The PDK used here is ASAP7 with modified .lib files: the timing, capacitance and power values were changed, while the .lef, .gds and wire RC files are unchanged. All results below are for the modified .lib, and differ from what the original PDK gives.

## config.mk

```make
export PLATFORM = asap7
export DESIGN_NAME = complex_mag_fetch_flat
export DESIGN_NICKNAME = d
export VERILOG_FILES = /design/src/rtl/sorter_pkg.sv /design/src/rtl/complex_mag_fetch_if.sv /design/src/rtl/complex_mag_sq.sv /design/src/rtl/complex_mag_fetch.sv /design/src/flat_wrapper.sv
export SDC_FILE = /design/constraint.sdc
export NUM_CORES = 1
export LEC_CHECK = 0
export BC_NLDM_LIB_FILES = /design/modified/asap7sc7p5t_AO_RVT_FF_nldm_211120.lib /design/modified/asap7sc7p5t_INVBUF_RVT_FF_nldm_220122.lib /design/modified/asap7sc7p5t_OA_RVT_FF_nldm_211120.lib /design/modified/asap7sc7p5t_SIMPLE_RVT_FF_nldm_211120.lib /design/modified/asap7sc7p5t_SEQ_RVT_FF_nldm_220123.lib
export BUFFER_PORTS_ARGS = -buffer_cell BUFx4_ASAP7_75t_R
export CAP_MARGIN = 10
export CORE_AREA = 1 1 19.6 19.8
export CORNER = BC
export DETAILED_ROUTE_END_ITERATION = 8
export DIE_AREA = 0 0 20.6 20.8
export PLACE_DENSITY = 0.55
export SYNTH_ARGS = -nofsm -noshare
export SYNTH_HDL_FRONTEND = slang
export SYNTH_SLANG_ARGS = --single-unit
```

## constraint.sdc

```tcl
# times in ps, capacitances in fF
create_clock -name clk -period 880 [get_ports clk]
set_input_delay 176 -clock clk [delete_from_list [all_inputs] [get_ports clk]]
set_output_delay 176 -clock clk [all_outputs]
set_load 1 [all_outputs]
```

## src/rtl/sorter_pkg.sv

```systemverilog
// Shared types and constants for the complex-magnitude fetch sequencer and its consumers.
package sorter_pkg;

  typedef enum logic [2:0] {
    IDLE,
    LOAD,
    LATCH,
    CALC,
    EMIT,
    DONE
  } fsm_state_t;

  localparam int NUM_BANKS    = 4;
  localparam int BANK_WIDTH   = 2;
  localparam int SAMPLE_WIDTH = 8;
  localparam int MAG_WIDTH    = 2 * SAMPLE_WIDTH;

endpackage

```

## src/rtl/complex_mag_fetch_if.sv

```systemverilog
// Result stream from the magnitude fetcher to the sorter: valid/ready plus tagged |z|^2.
interface complex_mag_fetch_if #(
  parameter int WIDTH      = 8,
  parameter int ADDR_WIDTH = 3
);
  logic                  m_valid;
  logic                  m_ready;
  logic [2*WIDTH-1:0]    m_mag;
  logic [1:0]            m_bank;
  logic [ADDR_WIDTH-1:0] m_addr;

  modport master (
    output m_valid,
    output m_mag,
    output m_bank,
    output m_addr,
    input  m_ready
  );

  modport slave (
    input  m_valid,
    input  m_mag,
    input  m_bank,
    input  m_addr,
    output m_ready
  );
endinterface

```

## src/rtl/complex_mag_sq.sv

```systemverilog
// Combinational |z|^2 = re^2 + im^2 for signed two's complement operands.
module complex_mag_sq #(
  parameter int WIDTH = 8
) (
  input  logic [WIDTH-1:0]   re,
  input  logic [WIDTH-1:0]   im,
  output logic [2*WIDTH-1:0] mag
);
  logic signed [2*WIDTH-1:0] re_x;
  logic signed [2*WIDTH-1:0] im_x;
  logic signed [2*WIDTH-1:0] re_sq;
  logic signed [2*WIDTH-1:0] im_sq;

  // Each square is at most 2^(2W-2), so the unsigned sum never exceeds 2^(2W-1).
  always_comb begin
    re_x  = {{WIDTH{re[WIDTH-1]}}, re};
    im_x  = {{WIDTH{im[WIDTH-1]}}, im};
    re_sq = re_x * re_x;
    im_sq = im_x * im_x;
    mag   = $unsigned(re_sq) + $unsigned(im_sq);
  end
endmodule

```

## src/rtl/complex_mag_fetch.sv

```systemverilog
// Scans the four complex-sample banks address by address and streams tagged |z|^2 results.
module complex_mag_fetch
  import sorter_pkg::*;
#(
  parameter int WIDTH      = 8,
  parameter int ADDR_WIDTH = 3,
  parameter int DEPTH      = 8
) (
  input  logic                         clk,
  input  logic                         rst_n,
  input  logic                         start,
  input  logic [ADDR_WIDTH:0]          n_entries,
  output logic [ADDR_WIDTH-1:0]        r_addr,
  input  logic [NUM_BANKS*WIDTH-1:0]   rd_real,
  input  logic [NUM_BANKS*WIDTH-1:0]   rd_imag,
  complex_mag_fetch_if.master          m,
  output logic                         busy,
  output logic                         done
);
  localparam int NW = ADDR_WIDTH + 1;
  localparam logic [BANK_WIDTH-1:0] LAST_BANK = BANK_WIDTH'(NUM_BANKS - 1);

  fsm_state_t state, state_nx;

  logic [NW-1:0]         n_eff;
  logic [NW-1:0]         n_clamp;
  logic [BANK_WIDTH-1:0] bank;
  logic                  last_addr;
  logic                  handshake;

  logic [WIDTH-1:0]      hold_re [NUM_BANKS];
  logic [WIDTH-1:0]      hold_im [NUM_BANKS];
  logic [2*WIDTH-1:0]    mag_c;

  logic                  valid_q;
  logic [2*WIDTH-1:0]    mag_q;
  logic [BANK_WIDTH-1:0] bank_q;
  logic [ADDR_WIDTH-1:0] addr_q;

  assign n_clamp   = (n_entries > NW'(DEPTH)) ? NW'(DEPTH) : n_entries;
  assign last_addr = ({1'b0, r_addr} == (n_eff - NW'(1)));
  assign handshake = valid_q && m.m_ready;
  assign done      = (state == DONE);

  assign m.m_valid = valid_q;
  assign m.m_mag   = mag_q;
  assign m.m_bank  = bank_q;
  assign m.m_addr  = addr_q;

  complex_mag_sq #(.WIDTH(WIDTH)) u_sq (
    .re  (hold_re[bank]),
    .im  (hold_im[bank]),
    .mag (mag_c)
  );

  always_ff @(posedge clk or negedge rst_n) begin
    if (!rst_n) state <= IDLE;
    else        state <= state_nx;
  end

  always_comb begin
    state_nx = state;
    case (state)
      IDLE:    if (start) state_nx = (n_clamp == '0) ? DONE : LOAD;
      LOAD:    state_nx = LATCH;
      LATCH:   state_nx = CALC;
      CALC:    state_nx = EMIT;
      EMIT: begin
        if (handshake) begin
          if (bank != LAST_BANK) state_nx = CALC;
          else if (last_addr)    state_nx = DONE;
          else                   state_nx = LOAD;
        end
      end
      DONE:    state_nx = IDLE;
      default: state_nx = IDLE;
    endcase
  end

  always_ff @(posedge clk or negedge rst_n) begin
    if (!rst_n) begin
      n_eff   <= '0;
      r_addr  <= '0;
      bank    <= '0;
      busy    <= 1'b0;
      valid_q <= 1'b0;
      mag_q   <= '0;
      bank_q  <= '0;
      addr_q  <= '0;
      for (int unsigned i = 0; i < NUM_BANKS; i++) begin
        hold_re[i] <= '0;
        hold_im[i] <= '0;
      end
    end else begin
      case (state)
        IDLE: begin
          if (start) begin
            n_eff  <= n_clamp;
            r_addr <= '0;
            busy   <= (n_clamp != '0);
          end
        end
        LATCH: begin
          for (int unsigned i = 0; i < NUM_BANKS; i++) begin
            hold_re[i] <= rd_real[i*WIDTH +: WIDTH];
            hold_im[i] <= rd_imag[i*WIDTH +: WIDTH];
          end
          bank <= '0;
        end
        CALC: begin
          mag_q   <= mag_c;
          bank_q  <= bank;
          addr_q  <= r_addr;
          valid_q <= 1'b1;
        end
        EMIT: begin
          if (handshake) begin
            valid_q <= 1'b0;
            if (bank != LAST_BANK) bank <= bank + BANK_WIDTH'(1);
            else if (!last_addr)   r_addr <= r_addr + ADDR_WIDTH'(1);
          end
        end
        DONE:    busy <= 1'b0;
        default: ;
      endcase
    end
  end
endmodule

```

## src/flat_wrapper.sv

```systemverilog
// flat-port wrapper written by rule: the top's interface ports become plain ports
module complex_mag_fetch_flat import sorter_pkg::*;
#(
  parameter int WIDTH      = 8,
  parameter int ADDR_WIDTH = 3,
  parameter int DEPTH      = 8
)
  (clk, rst_n, start, n_entries, r_addr, rd_real, rd_imag, busy, done, m_m_valid, m_m_mag, m_m_bank, m_m_addr, m_m_ready);
  complex_mag_fetch_if #(.WIDTH(WIDTH), .ADDR_WIDTH(ADDR_WIDTH)) m_i ();
  input  logic clk;
  input  logic rst_n;
  input  logic start;
  input  logic [ADDR_WIDTH:0] n_entries;
  output logic [ADDR_WIDTH-1:0] r_addr;
  input  logic [NUM_BANKS*WIDTH-1:0] rd_real;
  input  logic [NUM_BANKS*WIDTH-1:0] rd_imag;
  output logic busy;
  output logic done;
  output wire logic [$bits(m_i.m_valid)-1:0] m_m_valid;
  output wire logic [$bits(m_i.m_mag)-1:0] m_m_mag;
  output wire logic [$bits(m_i.m_bank)-1:0] m_m_bank;
  output wire logic [$bits(m_i.m_addr)-1:0] m_m_addr;
  input wire logic [$bits(m_i.m_ready)-1:0] m_m_ready;
  assign m_m_valid = m_i.m_valid;
  assign m_m_mag = m_i.m_mag;
  assign m_m_bank = m_i.m_bank;
  assign m_m_addr = m_i.m_addr;
  assign m_i.m_ready = m_m_ready;
  complex_mag_fetch #(.WIDTH(WIDTH), .ADDR_WIDTH(ADDR_WIDTH), .DEPTH(DEPTH)) u_core (.clk(clk), .rst_n(rst_n), .start(start), .n_entries(n_entries), .r_addr(r_addr), .rd_real(rd_real), .rd_imag(rd_imag), .m(m_i), .busy(busy), .done(done));
endmodule
```

## asap7_excerpts/config.mk

```make
# Some lines of asap7/config.mk
# A value set with ?= is a default, which the design's own settings replace.
export DONT_USE_CELLS          = *x1p*_ASAP7* *xp*_ASAP7*
export DONT_USE_CELLS          += SDF* ICG*
export IO_PLACER_H             ?= M4
export IO_PLACER_V             ?= M5
export PLACE_DENSITY ?= 0.60
export MIN_ROUTING_LAYER       ?= M2
export MIN_CLK_ROUTING_LAYER   ?= M4
export MAX_ROUTING_LAYER       ?= M7
```

## asap7_excerpts/tech.lef

```lef
# Some lines of asap7/lef/asap7_tech_1x_201209.lef
LAYER M2
  TYPE ROUTING ;
  DIRECTION HORIZONTAL ;
  WIDTH 0.018 ;
  PITCH 0.045 0.036 ;
END M2
LAYER M3
  TYPE ROUTING ;
  DIRECTION VERTICAL ;
  PITCH 0.036 ;
  WIDTH 0.018 ;
END M3
LAYER M4
  TYPE ROUTING ;
  DIRECTION HORIZONTAL ;
  PITCH 0.048 ;
  WIDTH 0.024 ;
END M4
LAYER M5
  TYPE ROUTING ;
  DIRECTION VERTICAL ;
  PITCH 0.048 ;
  WIDTH 0.024 ;
END M5
LAYER M6
  TYPE ROUTING ;
  DIRECTION HORIZONTAL ;
  PITCH 0.064 ;
  WIDTH 0.032 ;
END M6
LAYER M7
  TYPE ROUTING ;
  DIRECTION VERTICAL ;
  PITCH 0.064 ;
  WIDTH 0.032 ;
  TYPE ROUTING ;
  DIRECTION VERTICAL ;
END M7
# Some lines of asap7/lef/asap7sc7p5t_28_R_1x_220121a.lef
SITE asap7sc7p5t
  CLASS CORE ;
  SIZE 0.054 BY 0.270 ;
END asap7sc7p5t
```

## asap7_excerpts/setRC.tcl

```tcl
# Some lines of asap7/setRC.tcl
# Resistance in kohm and capacitance in fF, per um of wire. Final timing uses extracted values instead.
set_layer_rc -layer M2 -resistance 4.62311E-02 -capacitance 1.84542E-01
set_layer_rc -layer M3 -resistance 3.63251E-02 -capacitance 1.53955E-01
set_layer_rc -layer M4 -resistance 2.03083E-02 -capacitance 1.89434E-01
set_layer_rc -layer M5 -resistance 1.93005E-02 -capacitance 1.71593E-01
set_layer_rc -layer M6 -resistance 1.18619E-02 -capacitance 1.76146E-01
set_layer_rc -layer M7 -resistance 1.25311E-02 -capacitance 1.47030E-01
set_wire_rc -signal -resistance 3.23151E-02 -capacitance 1.73323E-01
set_wire_rc -clock -resistance 5.13971E-02 -capacitance 1.44549E-01
```

## asap7_excerpts/modified/cells.lib

```liberty
/* modified .lib (not the original values) */
/* An excerpt, not the whole library; the values are the modified ones that the flow read. Cells:
   for some kinds of gate, the type with the most instances after synthesis (run 1). It also covers
   part of the worst setup path after synthesis (run 1). Delay tables are given for some arcs of
   that path, cut to the rows and columns near its slews and loads. Where several tables fit an
   arc's edges, the slowest sets its delay; tables that set no delay on this path are left out.
   Further tables are examples, with their first few index points only. All files have the units and
   conditions of the first. Everything else is left out. */
/* /design/modified/asap7sc7p5t_AO_RVT_FF_nldm_211120.lib (modified) */
library (asap7sc7p5t_AO_RVT_FF_nldm_211120) {
  delay_model : table_lookup;
  capacitive_load_unit (1,ff);
  leakage_power_unit : "1pW";
  time_unit : "1ps";
  voltage_unit : "1V";
  nom_voltage : 0.77;
  lu_table_template (delay_template_7x7_x1) {
    variable_1 : input_net_transition;
    variable_2 : total_output_net_capacitance;
  }
  cell (AO21x1_ASAP7_75t_R) {
    area : 0.08748;
    leakage_power () {
      value : 114.821;
    }
    pin (Y) {
      direction : output;
      function : "(A1 * A2) + (B)";
      max_capacitance : 46.08;
      timing () {
        related_pin : "B";
        timing_sense : positive_unate;
        timing_type : combinational;
        when : "(!A1 * A2)";
        cell_fall (delay_template_7x7_x1) {
          index_1 ("10, 20, 40");
          index_2 ("1.44, 2.88");
          values ( \
            "15.3597, 18.5359", \
            "17.1324, 20.3277", \
            "19.9124, 23.1734" \
          );
        }
      }
    }
    pin (A1) {
      direction : input;
      capacitance : 0.651008;
    }
    pin (A2) {
      direction : input;
      capacitance : 0.665882;
    }
    pin (B) {
      direction : input;
      capacitance : 0.666186;
    }
  }
}
/* /design/modified/asap7sc7p5t_INVBUF_RVT_FF_nldm_220122.lib (modified) */
library (asap7sc7p5t_INVBUF_RVT_FF_nldm_211120) {
  lu_table_template (delay_template_7x7_x1) {
    variable_1 : input_net_transition;
    variable_2 : total_output_net_capacitance;
  }
  cell (BUFx2_ASAP7_75t_R) {
    area : 0.0729;
    leakage_power () {
      value : 120.9;
    }
    pin (Y) {
      direction : output;
      function : "A";
      max_capacitance : 92.16;
    }
    pin (A) {
      direction : input;
      capacitance : 0.646287;
    }
  }
  cell (BUFx4f_ASAP7_75t_R) {
    area : 0.11664;
    pin (Y) {
      direction : output;
      function : "A";
      max_capacitance : 184.32;
      timing () {
        related_pin : "A";
        timing_sense : positive_unate;
        timing_type : combinational;
        cell_rise (delay_template_7x7_x1) {
          index_1 ("20, 40");
          index_2 ("5.76, 11.52, 23.04");
          values ( \
            "23.3306, 28.4101, 38.0673", \
            "27.7945, 32.9867, 42.6787" \
          );
        }
      }
    }
    pin (A) {
      direction : input;
      capacitance : 1.22074;
    }
  }
  cell (INVx1_ASAP7_75t_R) {
    area : 0.04374;
    leakage_power () {
      value : 43.3795;
    }
    pin (Y) {
      direction : output;
      function : "!A";
      max_capacitance : 46.08;
      timing () {
        related_pin : "A";
        timing_sense : negative_unate;
        timing_type : combinational;
        cell_rise (delay_template_7x7_x1) {
          index_1 ("10, 20, 40");
          index_2 ("2.88, 5.76, 11.52");
          values ( \
            "9.94468, 15.9484, 27.8629", \
            "12.6987, 18.7055, 30.5822", \
            "16.9382, 24.1808, 36.2458" \
          );
        }
      }
    }
    pin (A) {
      direction : input;
      capacitance : 0.854645;
    }
  }
}
/* /design/modified/asap7sc7p5t_OA_RVT_FF_nldm_211120.lib (modified) */
library (asap7sc7p5t_OA_RVT_FF_nldm_211120) {
  lu_table_template (delay_template_7x7_x1) {
    variable_1 : input_net_transition;
    variable_2 : total_output_net_capacitance;
  }
  cell (OA211x2_ASAP7_75t_R) {
    area : 0.11664;
    pin (Y) {
      direction : output;
      function : "(A1 * B * C) + (A2 * B * C)";
      max_capacitance : 92.16;
      timing () {
        related_pin : "B";
        timing_sense : positive_unate;
        timing_type : combinational;
        when : "(A1 * A2 * C)";
        cell_fall (delay_template_7x7_x1) {
          index_1 ("5, 10, 20");
          index_2 ("1.44, 2.88, 5.76");
          values ( \
            "31.4522, 34.9933, 40.6182", \
            "33.4, 36.937, 42.5749", \
            "37.2471, 40.7891, 46.4292" \
          );
        }
      }
    }
    pin (A1) {
      direction : input;
      capacitance : 0.557401;
    }
    pin (A2) {
      direction : input;
      capacitance : 0.587532;
    }
    pin (B) {
      direction : input;
      capacitance : 0.450128;
    }
    pin (C) {
      direction : input;
      capacitance : 0.460679;
    }
  }
  cell (OA21x2_ASAP7_75t_R) {
    area : 0.10206;
    leakage_power () {
      value : 142.072;
    }
    pin (Y) {
      direction : output;
      function : "(A1 * B) + (A2 * B)";
      max_capacitance : 92.16;
    }
    pin (A1) {
      direction : input;
      capacitance : 0.636908;
    }
    pin (A2) {
      direction : input;
      capacitance : 0.667945;
    }
    pin (B) {
      direction : input;
      capacitance : 0.655411;
    }
  }
}
/* /design/modified/asap7sc7p5t_SIMPLE_RVT_FF_nldm_211120.lib (modified) */
library (asap7sc7p5t_SIMPLE_RVT_FF_nldm_250407) {
  lu_table_template (delay_template_7x7) {
    variable_1 : input_net_transition;
    variable_2 : total_output_net_capacitance;
  }
  power_lut_template (power_template_7x7) {
    variable_1 : input_transition_time;
    variable_2 : total_output_net_capacitance;
  }
  cell (AND2x2_ASAP7_75t_R) {
    area : 0.08748;
    cell_leakage_power : 104.184;
    leakage_power () {
      value : 104.184;
    }
    pin (Y) {
      direction : output;
      function : "(A * B)";
      max_capacitance : 92.16;
      timing () {
        related_pin : "B";
        timing_sense : positive_unate;
        timing_type : combinational;
        cell_fall (delay_template_7x7) {
          index_1 ("10, 20, 40");
          index_2 ("2.88, 5.76");
          values ( \
            "21.9123, 26.6157", \
            "25.8272, 30.5512", \
            "31.9168, 36.7601" \
          );
        }
      }
    }
    pin (A) {
      direction : input;
      capacitance : 0.831325;
    }
    pin (B) {
      direction : input;
      capacitance : 0.848206;
    }
  }
  cell (FAx1_ASAP7_75t_R) {
    area : 0.20412;
    cell_leakage_power : 178.879;
    leakage_power () {
      value : 178.879;
    }
    pin (CON) {
      direction : output;
      function : "(!A * !B) + (!A * !CI) + (!B * !CI)";
      max_capacitance : 46.08;
      internal_power () {
        related_pin : "CI";
        rise_power (power_template_7x7) {
          index_1 ("5, 10, 20");
          index_2 ("0.72, 1.44, 2.88");
          values ( \
            "0.676555, 0.681215, 0.684647", \
            "0.666599, 0.673906, 0.680216", \
            "0.650933, 0.66159, 0.671928" \
          );
        }
      }
    }
    pin (SN) {
      direction : output;
      function : "(A * B * !CI) + (A * !B * CI) + (!A * B * CI) + (!A * !B * !CI)";
      max_capacitance : 46.08;
      timing () {
        related_pin : "B";
        timing_sense : positive_unate;
        timing_type : combinational;
        when : "(!A * CI)";
        cell_fall (delay_template_7x7) {
          index_1 ("5, 10, 20");
          index_2 ("1.44, 2.88, 5.76, 11.52");
          values ( \
            "26.7579, 40.3347, 67.0819, 120.293", \
            "27.801, 41.4318, 68.2292, 121.481", \
            "30.0398, 43.7107, 70.5502, 123.906" \
          );
        }
      }
    }
    pin (A) {
      direction : input;
      capacitance : 2.65626;
    }
    pin (B) {
      direction : input;
      capacitance : 2.91457;
    }
    pin (CI) {
      direction : input;
      capacitance : 2.14668;
    }
  }
  cell (NAND2x1_ASAP7_75t_R) {
    area : 0.08748;
    cell_leakage_power : 138.743;
    leakage_power () {
      value : 138.743;
    }
    pin (Y) {
      direction : output;
      function : "(!A) + (!B)";
      max_capacitance : 46.08;
      timing () {
        related_pin : "B";
        timing_sense : negative_unate;
        timing_type : combinational;
        cell_fall (delay_template_7x7) {
          index_1 ("20, 40");
          index_2 ("0.72, 1.44");
          values ( \
            "6.69856, 8.86322", \
            "8.02233, 10.9273" \
          );
        }
      }
    }
    pin (A) {
      direction : input;
      capacitance : 1.4782;
    }
    pin (B) {
      direction : input;
      capacitance : 1.48035;
    }
  }
  cell (NOR2x1_ASAP7_75t_R) {
    area : 0.08748;
    cell_leakage_power : 66.057;
    leakage_power () {
      value : 66.057;
    }
    pin (Y) {
      direction : output;
      function : "(!A * !B)";
      max_capacitance : 46.08;
      timing () {
        related_pin : "A";
        timing_sense : negative_unate;
        timing_type : combinational;
        cell_rise (delay_template_7x7) {
          index_1 ("5, 10");
          index_2 ("0.72, 1.44, 2.88");
          values ( \
            "6.93307, 8.86336, 12.6387", \
            "8.1784, 10.1703, 13.9646" \
          );
        }
      }
    }
    pin (A) {
      direction : input;
      capacitance : 1.05676;
    }
    pin (B) {
      direction : input;
      capacitance : 1.07106;
    }
  }
  cell (OR2x2_ASAP7_75t_R) {
    area : 0.08748;
    cell_leakage_power : 243.502;
    leakage_power () {
      value : 243.502;
    }
    pin (Y) {
      direction : output;
      function : "(A) + (B)";
      max_capacitance : 92.16;
    }
    pin (A) {
      direction : input;
      capacitance : 0.711908;
    }
    pin (B) {
      direction : input;
      capacitance : 0.709332;
    }
  }
  cell (OR3x1_ASAP7_75t_R) {
    area : 0.08748;
    pin (Y) {
      direction : output;
      function : "(A) + (B) + (C)";
      max_capacitance : 46.08;
      timing () {
        related_pin : "C";
        timing_sense : positive_unate;
        timing_type : combinational;
        cell_fall (delay_template_7x7) {
          index_1 ("5, 10, 20");
          index_2 ("0.72, 1.44, 2.88");
          values ( \
            "22.1179, 24.993, 29.7634", \
            "23.1084, 25.9824, 30.7516", \
            "25.0154, 27.8762, 32.6477" \
          );
        }
      }
    }
    pin (A) {
      direction : input;
      capacitance : 0.810582;
    }
    pin (B) {
      direction : input;
      capacitance : 0.760352;
    }
    pin (C) {
      direction : input;
      capacitance : 0.801372;
    }
  }
  cell (TIEHIx1_ASAP7_75t_R) {
    area : 0.04374;
    cell_leakage_power : 0.951331;
    leakage_power () {
      value : 0.951331;
    }
    pin (H) {
      direction : output;
      function : "1";
    }
  }
  cell (XNOR2x2_ASAP7_75t_R) {
    area : 0.16038;
    cell_leakage_power : 259.333;
    leakage_power () {
      value : 259.333;
    }
    pin (Y) {
      direction : output;
      function : "(A * B) + (!A * !B)";
      max_capacitance : 92.16;
      timing () {
        related_pin : "B";
        timing_sense : negative_unate;
        timing_type : combinational;
        when : "!A";
        cell_fall (delay_template_7x7) {
          index_1 ("5, 10");
          index_2 ("2.88, 5.76, 11.52");
          values ( \
            "21.4522, 24.8105, 30.6523", \
            "22.3963, 25.7541, 31.5922" \
          );
        }
      }
      internal_power () {
        related_pin : "B";
        rise_power (power_template_7x7) {
          index_1 ("5, 10");
          index_2 ("1.44, 2.88");
          values ( \
            "1.4222, 1.44464", \
            "1.40861, 1.42971" \
          );
        }
      }
    }
    pin (A) {
      direction : input;
      capacitance : 1.158;
    }
    pin (B) {
      direction : input;
      capacitance : 1.08534;
    }
  }
}
/* /design/modified/asap7sc7p5t_SEQ_RVT_FF_nldm_220123.lib (modified) */
library (asap7sc7p5t_SEQ_RVT_FF_nldm_220123) {
  lu_table_template (delay_template_7x7) {
    variable_1 : input_net_transition;
    variable_2 : total_output_net_capacitance;
  }
  power_lut_template (passive_power_template_7x1) {
    variable_1 : input_transition_time;
  }
  cell (DFFASRHQNx1_ASAP7_75t_R) {
    area : 0.37908;
    leakage_power () {
      value : 394.689;
    }
    pin (QN) {
      direction : output;
      function : "IQN";
      max_capacitance : 46.08;
      timing () {
        related_pin : "CLK";
        timing_sense : non_unate;
        timing_type : rising_edge;
        cell_rise (delay_template_7x7) {
          index_1 ("5, 10, 20");
          index_2 ("2.88, 5.76, 11.52");
          values ( \
            "37.0443, 44.7867, 57.9571", \
            "38.2667, 46.0075, 59.2075", \
            "40.4329, 48.1761, 61.3711" \
          );
        }
      }
    }
    pin (CLK) {
      direction : input;
      capacitance : 0.664161;
      internal_power () {
        when : "(!D * !RESETN * !SETN * !QN)";
        rise_power (passive_power_template_7x1) {
          index_1 ("5, 10");
          values ( \
            "0.41478, 0.408778" \
          );
        }
      }
    }
    pin (D) {
      direction : input;
      capacitance : 0.822926;
    }
    pin (RESETN) {
      direction : input;
      capacitance : 1.05984;
    }
    pin (SETN) {
      direction : input;
      capacitance : 1.53709;
    }
    ff (IQN,IQNN) {
      clear : "!SETN";
      clocked_on : "CLK";
      next_state : "!D";
      preset : "!RESETN";
    }
  }
}
```

The following results are with the modified .lib, not the original.
== Use of the excerpt's cells after synthesis (run 1) ==
{| class="wikitable"
|+ Instances and area
! cell !! number !! area of all instances (µm²)
|-
| INVx1 || 181 || 7.917
|-
| AO21x1 || 101 || 8.835
|-
| DFFASRHQNx1 || 99 || 37.529
|-
| NOR2x1 || 84 || 7.348
|-
| FAx1 || 79 || 16.125
|-
| NAND2x1 || 70 || 6.124
|-
| AND2x2 || 66 || 5.774
|-
| XNOR2x2 || 57 || 9.142
|-
| BUFx2 || 44 || 3.208
|-
| OA21x2 || 34 || 3.470
|-
| OA211x2 || 31 || 3.616
|-
| OR2x2 || 22 || 1.925
|-
| OR3x1 || 14 || 1.225
|-
| BUFx4f || 3 || 0.350
|-
| TIEHIx1 || 1 || 0.044
|-
| types not in the excerpt (28) || 156 || 20.835
|-
| all cells || 1042 || 133.465
|}

== Worst setup path after synthesis (run 1), arc by arc ==
OpenSTA, ideal clock, no wires.

* Path type: register to register
* Launch clock arrival: 0.0 ps

{| class="wikitable"
|+ Arcs
! cell !! pins !! edges !! slew at the input (ps) !! fanout !! load (fF) !! cell delay (ps)
|-
| DFFASRHQNx1 || CLK->QN || rise->rise || 0.0 || 2 || 4.13 || 39.2
|-
| BUFx4f || A->Y || rise->rise || 27.7 || 10 || 9.19 || 28.1
|-
| BUFx4f || A->Y || rise->rise || 21.4 || 10 || 9.07 || 26.6
|-
| BUFx3 || A->Y || rise->rise || 21.0 || 10 || 9.02 || 29.2
|-
| NAND2x1 || B->Y || rise->fall || 26.3 || 1 || 0.44 || 6.2
|-
| OA211x2 || B->Y || fall->fall || 8.1 || 1 || 0.67 || 30.7
|-
| AO21x1 || B->Y || fall->fall || 11.5 || 2 || 2.13 || 17.1
|-
| BUFx2 || A->Y || fall->fall || 11.9 || 10 || 10.87 || 34.5
|-
| AND2x2 || B->Y || fall->fall || 36.7 || 3 || 3.95 || 32.7
|-
| XOR2x2 || B->Y || fall->rise || 17.2 || 2 || 2.24 || 22.9
|-
| XNOR2x2 || B->Y || rise->fall || 9.1 || 1 || 2.91 || 22.3
|-
| FAx1 || B->SN || fall->fall || 9.8 || 1 || 2.91 || 41.7
|-
| (+6 left out) || - || - || - || - || - || -
|-
| FAx1 || B->CON || fall->rise || 14.7 || 6 || 5.18 || 31.2
|-
| FAx1 || CON->SN || rise->fall || 56.0 || 3 || 2.30 || 18.3
|-
| INVx1 || A->Y || fall->rise || 30.2 || 1 || 2.91 || 14.9
|-
| FAx1 || B->CON || rise->fall || 19.1 || 2 || 2.38 || 17.6
|-
| MAJx2 || C->Y || fall->fall || 26.6 || 1 || 1.40 || 18.6
|-
| MAJx2 || C->Y || fall->fall || 7.6 || 2 || 1.70 || 15.7
|-
| OA21x2 || A1->Y || fall->fall || 8.0 || 4 || 3.58 || 26.0
|-
| OR3x1 || B->Y || fall->fall || 16.4 || 2 || 1.53 || 27.4
|-
| AO21x1 || A1->Y || fall->fall || 14.1 || 1 || 0.80 || 14.4
|-
| OR3x1 || C->Y || fall->fall || 6.8 || 1 || 0.46 || 21.4
|-
| AO22x1 || B1->Y || fall->fall || 8.3 || 1 || 0.44 || 15.1
|-
| OA211x2 || B->Y || fall->fall || 5.8 || 1 || 0.82 || 30.2
|}

* Arrival: 697.8 ps
* Required time: 874.7 ps
* Slack: 177.0 ps

The following results are with the modified .lib, not the original.
==> impl_metrics.env, run 1 <==
export IMPL_cp_end_kind="flip-flop"
export IMPL_crit_fanout=44
export IMPL_synth_xor_area_share_pct=9.37
export IMPL_initial_core_util_pct=38.7
export IMPL_dr_wl_m4_um=186
export IMPL_cts_resized=0
export IMPL_min_period_ps=767
export IMPL_cts_inserted_buffers=9
export IMPL_grt_pass1_vias=8489
export IMPL_startpoint_type="flip-flop"
export IMPL_cts_max_level=3
export IMPL_synth_compound_area_share_pct=18.4
export IMPL_synth_comb_area_leader="simple AND/OR/NAND/NOR gates"
export IMPL_yosysTopAreaCell="DFFASRHQNx1"
export IMPL_cts_hold_buf=0
export IMPL_synthAdderAreaFrac_pct=14.0
export IMPL_ys_seq_elements=99
export IMPL_io_buffer_count=98
export IMPL_rsz0062_at_grt="false"
export IMPL_avgRoutedWirePerCell_um=2.01
export IMPL_maxCapViolCount=0
export IMPL_hold_path_class="reg -> reg"
export IMPL_criticalPathCategory="reg -> reg"
export IMPL_wl_m2_um=1160
export IMPL_ys_warnings_count=1
export IMPL_crit_chain="BUFx6f, AND2x2, AO211x2, NAND2x1, NAND2x1, FAx1, INVx1, XNOR2x2, INVx1, FAx1, INVx1, FAx1, INVx1, FAx1, INVx1, FAx1, XNOR2x2, OR4x1, OR3x1, AO21x1, OR3x1, AO22x1, OA211x2"
export IMPL_drc_errors=0
export IMPL_cpPeakStageDelay_ps=102
export IMPL_cts_tree="built"
export IMPL_design_area_um2=150
export IMPL_grt_total_usage_pct=7.91
export IMPL_die_area_um2=428
export IMPL_multi_input_area_um2=82.9
export IMPL_hold_violations=0
export IMPL_clk_pin_slew_ps=36
export IMPL_clock_latency_ps=72
export IMPL_path_buf_inv=6
export IMPL_core_um2=345
export IMPL_synth_seq_area_share_pct=28.1
export IMPL_globalRouteOverflowTotal=0
export IMPL_avgSynthCellArea_um2=0.128
export IMPL_area_growth_pct=12.1
export IMPL_boundaryPins=99
export IMPL_outcome="finished, final reports clean"
export IMPL_die_h_um=20.8
export IMPL_fmax_mhz=1300
export IMPL_placed_cells=1323
export IMPL_diodes=0
export IMPL_fin_worst_skew_ps=6.24
export IMPL_slowest_stage="FAx1"
export IMPL_drtAntennaViolNets=0
export IMPL_syn_instance_count=1042
export IMPL_globalplace_congestion=0.588
export IMPL_vias=8798
export IMPL_yosys_most_used_dff="DFFASRHQNx1"
export IMPL_synthSimpleGateAreaFrac_pct=20.3
export IMPL_grt_pass1_wl_um=4370
export IMPL_slew_violations=0
export IMPL_drtPass1Iterations=4
export IMPL_grt_max_degree=77
export IMPL_cp_arrival_ps=835
export IMPL_std_cell_rows=69
export IMPL_tightest_slew_ps=225
export IMPL_cts_max_path_buffers=2
export IMPL_path_delay_family="adder cells"
export IMPL_via_per_inst=6.57
export IMPL_synthTopCellsByArea="DFFASRHQNx1 28%, FAx1 12%, XNOR2x2 6.8%"
export IMPL_m3_length_um=1280
export IMPL_relSlewSlack_pct=29.8
export IMPL_ys_types=43
export IMPL_syn_area_um2=133
export IMPL_cts_root_buf="BUFx4"
export IMPL_drt_initial_drc_count=279
export IMPL_crit_required_ps=948
export IMPL_instances_no_fill=1339
export IMPL_ff_latch_area_um2=37.5
export IMPL_tns_ps=0
export IMPL_whs_ps=40.2
export IMPL_async_flop_share_pct=100
export IMPL_layout_drive_gt1_share_pct=32.2
export IMPL_cts_setup_buffers=0
export IMPL_drt_total_wl_um=2690
export IMPL_cts_sinks=99
export IMPL_place_area_um2=147
export IMPL_setup_viol=0
export IMPL_fin_nets=1347
export IMPL_dp_hpwl_um=2120
export IMPL_fin_crit_sh_pct=87.2
export IMPL_synth_top_area_share_pct=28.1
export IMPL_die_x_um=20.6
export IMPL_fillCellCount=1848
-- routing by layer --
layer,track usage (%),up-vias,part of all wire [%]
M6,0,0,0
M5,1.83,0,2.3
M1,-,3338,-
M2,19.7,5020,43
M3,15.1,379,48
M4,2.03,61,6.9
M7,0,-,0
-- state kept, by name (all words and copies together), names as in the netlist --
register,count
u_core.bank,2
u_core.busy,1
u_core.hold_im,32
u_core.hold_re,32
u_core.m.m_addr,3
u_core.m.m_bank,2
u_core.m.m_mag,16
u_core.m.m_valid,1
u_core.n_eff,4
u_core.r_addr,3
u_core.state,3
-- cells by family (layout without fill, tap and decap cells) --
kind of cell,count (synthesis),count (layout)
AOI/OAI and AO/OA,225,225
xor gates and xnor gates,78,78
adders and majority gates,98,98
buffers and inverters,240,301
DFF,99,99
other,1,99
and+or+nand+nor,301,301
-- metrics by stage --
| step | utilization (%) | setup slack (ps) |
|---|---|---|
| 2_1_floorplan | - | 177 |
| 3_3_place_gp | 42.7 | 131 |
| 3_5_place_dp | 42.7 | 120 |
| 4_1_cts | 43.4 | 116 |
| 5_1_grt | 43.4 | 83.4 |
| 6_report | 43.4 | 113 |
-- synthesized netlist by cell type (3+ instances only) --
library cell / n
AND2x2: 66
AND3x1: 25
AO211x2: 7
AO21x1: 101
AO221x1: 3
AO22x1: 4
AO32x1: 7
AOI211x1: 4
AOI21x1: 8
BUFx2: 44
BUFx3: 6
BUFx4f: 3
BUFx6f: 4
DFFASRHQNx1: 99
FAx1: 79
INVx1: 181
MAJx2: 19
NAND2x1: 70
NOR2x1: 84
NOR3x1: 6
OA211x2: 31
OA21x2: 34
OAI21x1: 16
OR2x2: 22
OR3x1: 14
OR4x1: 5
XNOR2x2: 57
XOR2x2: 21
-- tightest hold or removal path, cell delays in order (launching register included) --
cell and delay, ps:
DFFASRHQNx1 34, INVx1 6, AO21x1 13
-- cells in the final DEF, fill, tap and decap left out, types with 3 or more instances in the layout --
| master | instances |
|---|---|
| NAND2x1 | 70 |
| AO21x1 | 101 |
| TIEHIx1 | 99 |
| FAx1 | 79 |
| OA211x2 | 31 |
| AND2x2 | 66 |
| AOI211x1 | 4 |
| AO211x2 | 7 |
| NOR2x1 | 84 |
| BUFx4 | 107 |
| AND3x1 | 24 |
| AO221x1 | 3 |
| AO22x1 | 4 |
| INVx1 | 181 |
| DFFASRHQNx1 | 99 |
| XNOR2x2 | 57 |
| MAJx2 | 19 |
| OR2x2 | 22 |
| AO32x1 | 7 |
| XOR2x2 | 21 |
| OA21x2 | 34 |
| OAI21x1 | 16 |
| BUFx3 | 4 |
| OR3x1 | 14 |
| OR4x1 | 5 |
| NOR3x1 | 6 |
| AOI21x1 | 8 |
-- cell type report --
| class | instances | area share (%) |
|---|---|---|
| repair buffers | 104 | 7.11 |
| well taps | 138 | 2.69 |
| clock buffers | 9 | 0.614 |
| inverters | 181 | 5.29 |
| tie cells | 99 | 2.89 |
| flip-flops and latches | 99 | 25.1 |
| multi-input cells | 702 | 55.4 |
| clock inverters | 7 | 0.935 |
-- path summary, 6_finish.rpt --
| kind | start | to | slack, ps | cells after the start |
|---|---|---|---|---|
| worst max-delay path | u_core.bank[0]$_DFFE_PN0P_ | u_core.m.m_mag[15]$_DFFE_PN0P_ | 113 | 23 |
| worst min-delay path | u_core.m.m_mag[1]$_DFFE_PN0P_ | u_core.m.m_mag[1]$_DFFE_PN0P_ | 40 | 2 |
| max in group asynchronous | rst_n | u_core.hold_re[26]$_DFFE_PN0P_ | 645 | 2 |
| worst min register to register | u_core.m.m_mag[1]$_DFFE_PN0P_ | u_core.m.m_mag[1]$_DFFE_PN0P_ | 40 | 2 |
| min in group asynchronous | rst_n | u_core.m.m_mag[15]$_DFFE_PN0P_ | 120 | 1 |
| worst max register to register | u_core.bank[0]$_DFFE_PN0P_ | u_core.m.m_mag[15]$_DFFE_PN0P_ | 113 | 23 |
Power of run 1 is not shown: default switching activity piles up to over one toggle a cycle in this logic, so the estimate is an artifact.
==> run 2, diff against run 1 <==
Settings changed: CAP_MARGIN 10 to 0, CORE_AREA 1 1 19.6 19.8 to 1 1 16.1 16.3, DIE_AREA 0 0 20.6 20.8 to 0 0 17.1 17.3, PLACE_DENSITY 0.55 to 0.78.
The following results are with the modified .lib, not the original.
==> impl_metrics.env, run 2 (synthesis results as in run 1) <==
export IMPL_outcome="finished, final reports clean"
export IMPL_layout_drive_gt1_share_pct=32.3
export IMPL_grt_pass1_vias=8512
export IMPL_tns_ps=0
export IMPL_crit_chain="BUFx6f, OA211x2, OR2x4, INVx1, AND2x2, OA21x2, NAND2x1, OA21x2, FAx1, FAx1, INVx1, FAx1, INVx1, FAx1, INVx1, FAx1, XNOR2x2, OR4x1, OR3x1, AO21x1, OR3x1, AO22x1, OA211x2"
export IMPL_avgRoutedWirePerCell_um=1.85
export IMPL_slew_violations=0
export IMPL_cts_hold_buf=0
export IMPL_hold_violations=0
export IMPL_drt_initial_drc_count=322
export IMPL_fin_worst_skew_ps=6.16
export IMPL_fmax_mhz=1330
export IMPL_globalRouteOverflowTotal=0
export IMPL_initial_core_util_pct=58.6
export IMPL_boundaryPins=99
export IMPL_cp_arrival_ps=817
export IMPL_core_um2=228
export IMPL_clock_latency_ps=69
export IMPL_cts_root_buf="BUFx4"
export IMPL_hold_path_class="reg -> reg"
export IMPL_drtPass1Iterations=4
export IMPL_grt_pass1_wl_um=4040
export IMPL_cts_setup_buffers=0
export IMPL_startpoint_type="flip-flop"
export IMPL_min_period_ps=753
export IMPL_vias=8986
export IMPL_maxCapViolCount=0
export IMPL_cts_sinks=99
export IMPL_slowest_stage="DFFASRHQNx1"
export IMPL_std_cell_rows=56
export IMPL_clk_pin_slew_ps=36
export IMPL_dp_hpwl_um=1950
export IMPL_area_growth_pct=11.4
export IMPL_globalplace_congestion=0.566
export IMPL_die_x_um=17.1
export IMPL_cts_inserted_buffers=9
export IMPL_via_per_inst=6.84
export IMPL_cts_max_level=3
export IMPL_diodes=0
export IMPL_crit_fanout=47
export IMPL_cts_resized=0
export IMPL_crit_required_ps=944
export IMPL_cts_tree="built"
export IMPL_cts_max_path_buffers=2
export IMPL_fin_nets=1348
export IMPL_grt_total_usage_pct=10.3
export IMPL_drc_errors=0
export IMPL_whs_ps=40.8
export IMPL_criticalPathCategory="reg -> reg"
export IMPL_relSlewSlack_pct=42.0
export IMPL_tightest_slew_ps=186
export IMPL_die_h_um=17.3
export IMPL_drtAntennaViolNets=0
export IMPL_grt_max_degree=70
export IMPL_setup_viol=0
export IMPL_io_buffer_count=98
export IMPL_drt_total_wl_um=2430
export IMPL_path_common_cell="FAx1"
export IMPL_die_area_um2=296
export IMPL_cpPeakStageDelay_ps=61
export IMPL_fin_crit_sh_pct=85.6
export IMPL_rsz0062_at_grt="false"
export IMPL_layout_commonest_cell="INVx1"
export IMPL_cp_end_kind="flip-flop"
export IMPL_mostFrequentLayoutCells="181 x INVx1, 107 x BUFx4, 101 x AO21x1"
[run 2: per-stage QoR]
step	std cells	cell area (um2)	setup slack, ps	util [%]
CTS	1314	149	138	65.2
global route	1314	149	108	65.2
finish	1314	149	127	65.2
floorplan	1140	138	177	-
global placement	1298	147	150	64.4
detailed placement	1298	147	143	64.4
[run 2: critical path: cells and delay by family, from the launching register on]
family | cells | cell delay, ps
compound gates | 6 | 190
xor+xnor | 1 | 27
fa+ha+maj | 5 | 179
flops | 1 | 61
buf+inv | 5 | 92
simple gates | 6 | 173
[run 2: area by class of cell]
class	count	area [um2]
clock buffers	9	0.919
clock inverters	7	1.09
fillers	1243	79.2
inverters	181	7.92
multi-input cells	702	82.9
flip-flops and latches	99	37.5
well taps	112	3.27
tie cells	99	4.33
repair buffers	105	10.7
[run 2: routing by layer]
layer  track usage (%)  wire, um  up-vias  part of all wire, %
M1                   -         -     3344                    -
M4                2.17       251       59                   10
M3                20.8      1240      542                   51
M6                   0         0        0                    0
M5                2.14        59        0                  2.4
M7                   0         0        -                    0
M2                25.0       887     5041                   36
[run 2: worst paths after layout]
check	startpoint	endpoint	slack, ps	cells past startpoint
max	u_core.bank[0]$_DFFE_PN0P_	u_core.m.m_mag[15]$_DFFE_PN0P_	127	23
min	u_core.m.m_mag[1]$_DFFE_PN0P_	u_core.m.m_mag[1]$_DFFE_PN0P_	41	2
max reg2reg	u_core.bank[0]$_DFFE_PN0P_	u_core.m.m_mag[15]$_DFFE_PN0P_	127	23
min reg2reg	u_core.m.m_mag[1]$_DFFE_PN0P_	u_core.m.m_mag[1]$_DFFE_PN0P_	41	2
max in group asynchronous	rst_n	u_core.hold_im[18]$_DFFE_PN0P_	589	2
min in group asynchronous	rst_n	u_core.m.m_mag[15]$_DFFE_PN0P_	143	1
Power of run 2 is left out for the same reason.
==> run 3, diff against run 2 <==
Clock period 880 ps to 840 ps, I/O delays scaled along.
The following results are with the modified .lib, not the original.
==> impl_metrics.env, run 3 (synthesis results as in run 1) <==
export IMPL_startpoint_type="flip-flop"
export IMPL_crit_required_ps=905
export IMPL_diodes=0
export IMPL_rsz0062_at_grt="false"
export IMPL_avgRoutedWirePerCell_um=1.88
export IMPL_clock_latency_ps=70
export IMPL_layout_drive_gt1_share_pct=32.3
export IMPL_slowest_stage="FAx1"
export IMPL_cts_max_level=3
export IMPL_fin_worst_skew_ps=6.71
export IMPL_grt_util_m2_pct=24.7
export IMPL_fmax_mhz=1330
export IMPL_fin_crit_sh_pct=89.3
export IMPL_vias=8953
export IMPL_cts_sinks=99
export IMPL_std_cell_rows=56
export IMPL_die_h_um=17.3
export IMPL_cp_arrival_ps=815
export IMPL_slew_violations=0
export IMPL_die_x_um=17.1
export IMPL_die_area_um2=296
export IMPL_outcome="finished, final reports clean"
export IMPL_grt_total_usage_pct=10.4
export IMPL_cts_tree="built"
export IMPL_cp_end_kind="flip-flop"
export IMPL_relSlewSlack_pct=39.4
export IMPL_mostFrequentLayoutCells="181 x INVx1, 107 x BUFx4, 101 x AO21x1"
export IMPL_tns_ps=0
export IMPL_setup_viol=0
export IMPL_maxCapViolCount=0
export IMPL_cts_inserted_buffers=9
export IMPL_gr_usage_m4_pct=2.45
export IMPL_criticalPathCategory="reg -> reg"
export IMPL_area_growth_pct=11.6
export IMPL_via_per_inst=6.81
export IMPL_grt_pass1_wl_um=4110
export IMPL_use_m3_pct=21.4
export IMPL_io_buffer_count=98
export IMPL_drt_total_wl_um=2480
export IMPL_path_buf_inv=6
export IMPL_boundaryPins=99
export IMPL_layout_commonest_cell="INVx1"
export IMPL_grt_pass1_vias=8567
export IMPL_cpPeakStageDelay_ps=101
export IMPL_hold_violations=0
export IMPL_drc_errors=0
export IMPL_top_usage_layer="M2"
export IMPL_dp_hpwl_um=1990
export IMPL_drt_initial_drc_count=417
export IMPL_globalplace_congestion=0.589
export IMPL_clk_pin_slew_ps=37
export IMPL_globalRouteOverflowTotal=0
export IMPL_cts_setup_buffers=0
export IMPL_cts_hold_buf=0
export IMPL_crit_chain="BUFx6f, OA211x2, AO21x1, NAND2x1, FAx1, INVx1, XNOR2x2, INVx1, FAx1, INVx1, FAx1, INVx1, FAx1, INVx1, FAx1, XNOR2x2, OR4x1, OR3x1, AO21x1, OR3x1, AO22x1, OA211x2"
export IMPL_min_period_ps=750
export IMPL_cts_root_buf="BUFx4"
export IMPL_core_um2=228
export IMPL_crit_fanout=34
export IMPL_cts_resized=0
export IMPL_tightest_slew_ps=194
export IMPL_drtPass1Iterations=4
export IMPL_post_route_util_pct=65.4
export IMPL_path_delay_family="adder cells"
export IMPL_grt_max_degree=78
export IMPL_cts_max_path_buffers=2
export IMPL_drtAntennaViolNets=0
export IMPL_hold_path_class="reg -> reg"
export IMPL_initial_core_util_pct=58.6
export IMPL_fin_nets=1349
-- run 3: final timing paths --
check	to	start	slack (ps)	cells after the start
max	u_core.m.m_mag[15]$_DFFE_PN0P_	u_core.bank[0]$_DFFE_PN0P_	90	22
min	u_core.m.m_mag[1]$_DFFE_PN0P_	u_core.m.m_mag[1]$_DFFE_PN0P_	40	2
max reg2reg	u_core.m.m_mag[15]$_DFFE_PN0P_	u_core.bank[0]$_DFFE_PN0P_	90	22
min reg2reg	u_core.m.m_mag[1]$_DFFE_PN0P_	u_core.m.m_mag[1]$_DFFE_PN0P_	40	2
max in group asynchronous	u_core.hold_re[9]$_DFFE_PN0P_	rst_n	557	2
min in group asynchronous	u_core.m.m_mag[15]$_DFFE_PN0P_	rst_n	130	1
-- run 3: layer usage --
metal / up-vias / wire length [um]
M4: 65 / 247
M6: 0 / 0
M7: - / 0
M2: 5030 / 903
M5: 0 / 59
M1: 3343 / -
M3: 515 / 1270
-- run 3: layout make-up --
class	instances	area, um2
clock buffer	9	0.919
sequential	99	37.5
timing repair buffer	106	10.8
tie	99	4.33
inverter	181	7.92
multi-input combinational	702	82.9
clock inverter	7	1.30
fill	1187	78.9
tap	112	3.27
-- run 3: worst reg2reg max path, stage by stage (launching register included) --
cell and delay, ps:
DFFASRHQNx1 63, BUFx6f 45, OA211x2 49, AO21x1 40
NAND2x1 33, FAx1 101, INVx1 35, XNOR2x2 28
INVx1 11, FAx1 30, INVx1 12, FAx1 33
INVx1 11, FAx1 24, INVx1 10, FAx1 47
XNOR2x2 27, OR4x1 35, OR3x1 29, AO21x1 15
OR3x1 23, AO22x1 16, OA211x2 31
-- run 3: stage by stage --
step	worst slack (ps)	instance area [um2]	hold slack [ps]	std cells
detailed placement	101	147	40.1	1299
global route	61.1	149	41.5	1315
CTS	96.5	149	40.9	1315
global placement	115	147	39.1	1299
finish	89.7	149	40.4	1315
floorplan	137	138	39.7	1140
Power of run 3 is left out for the same reason.
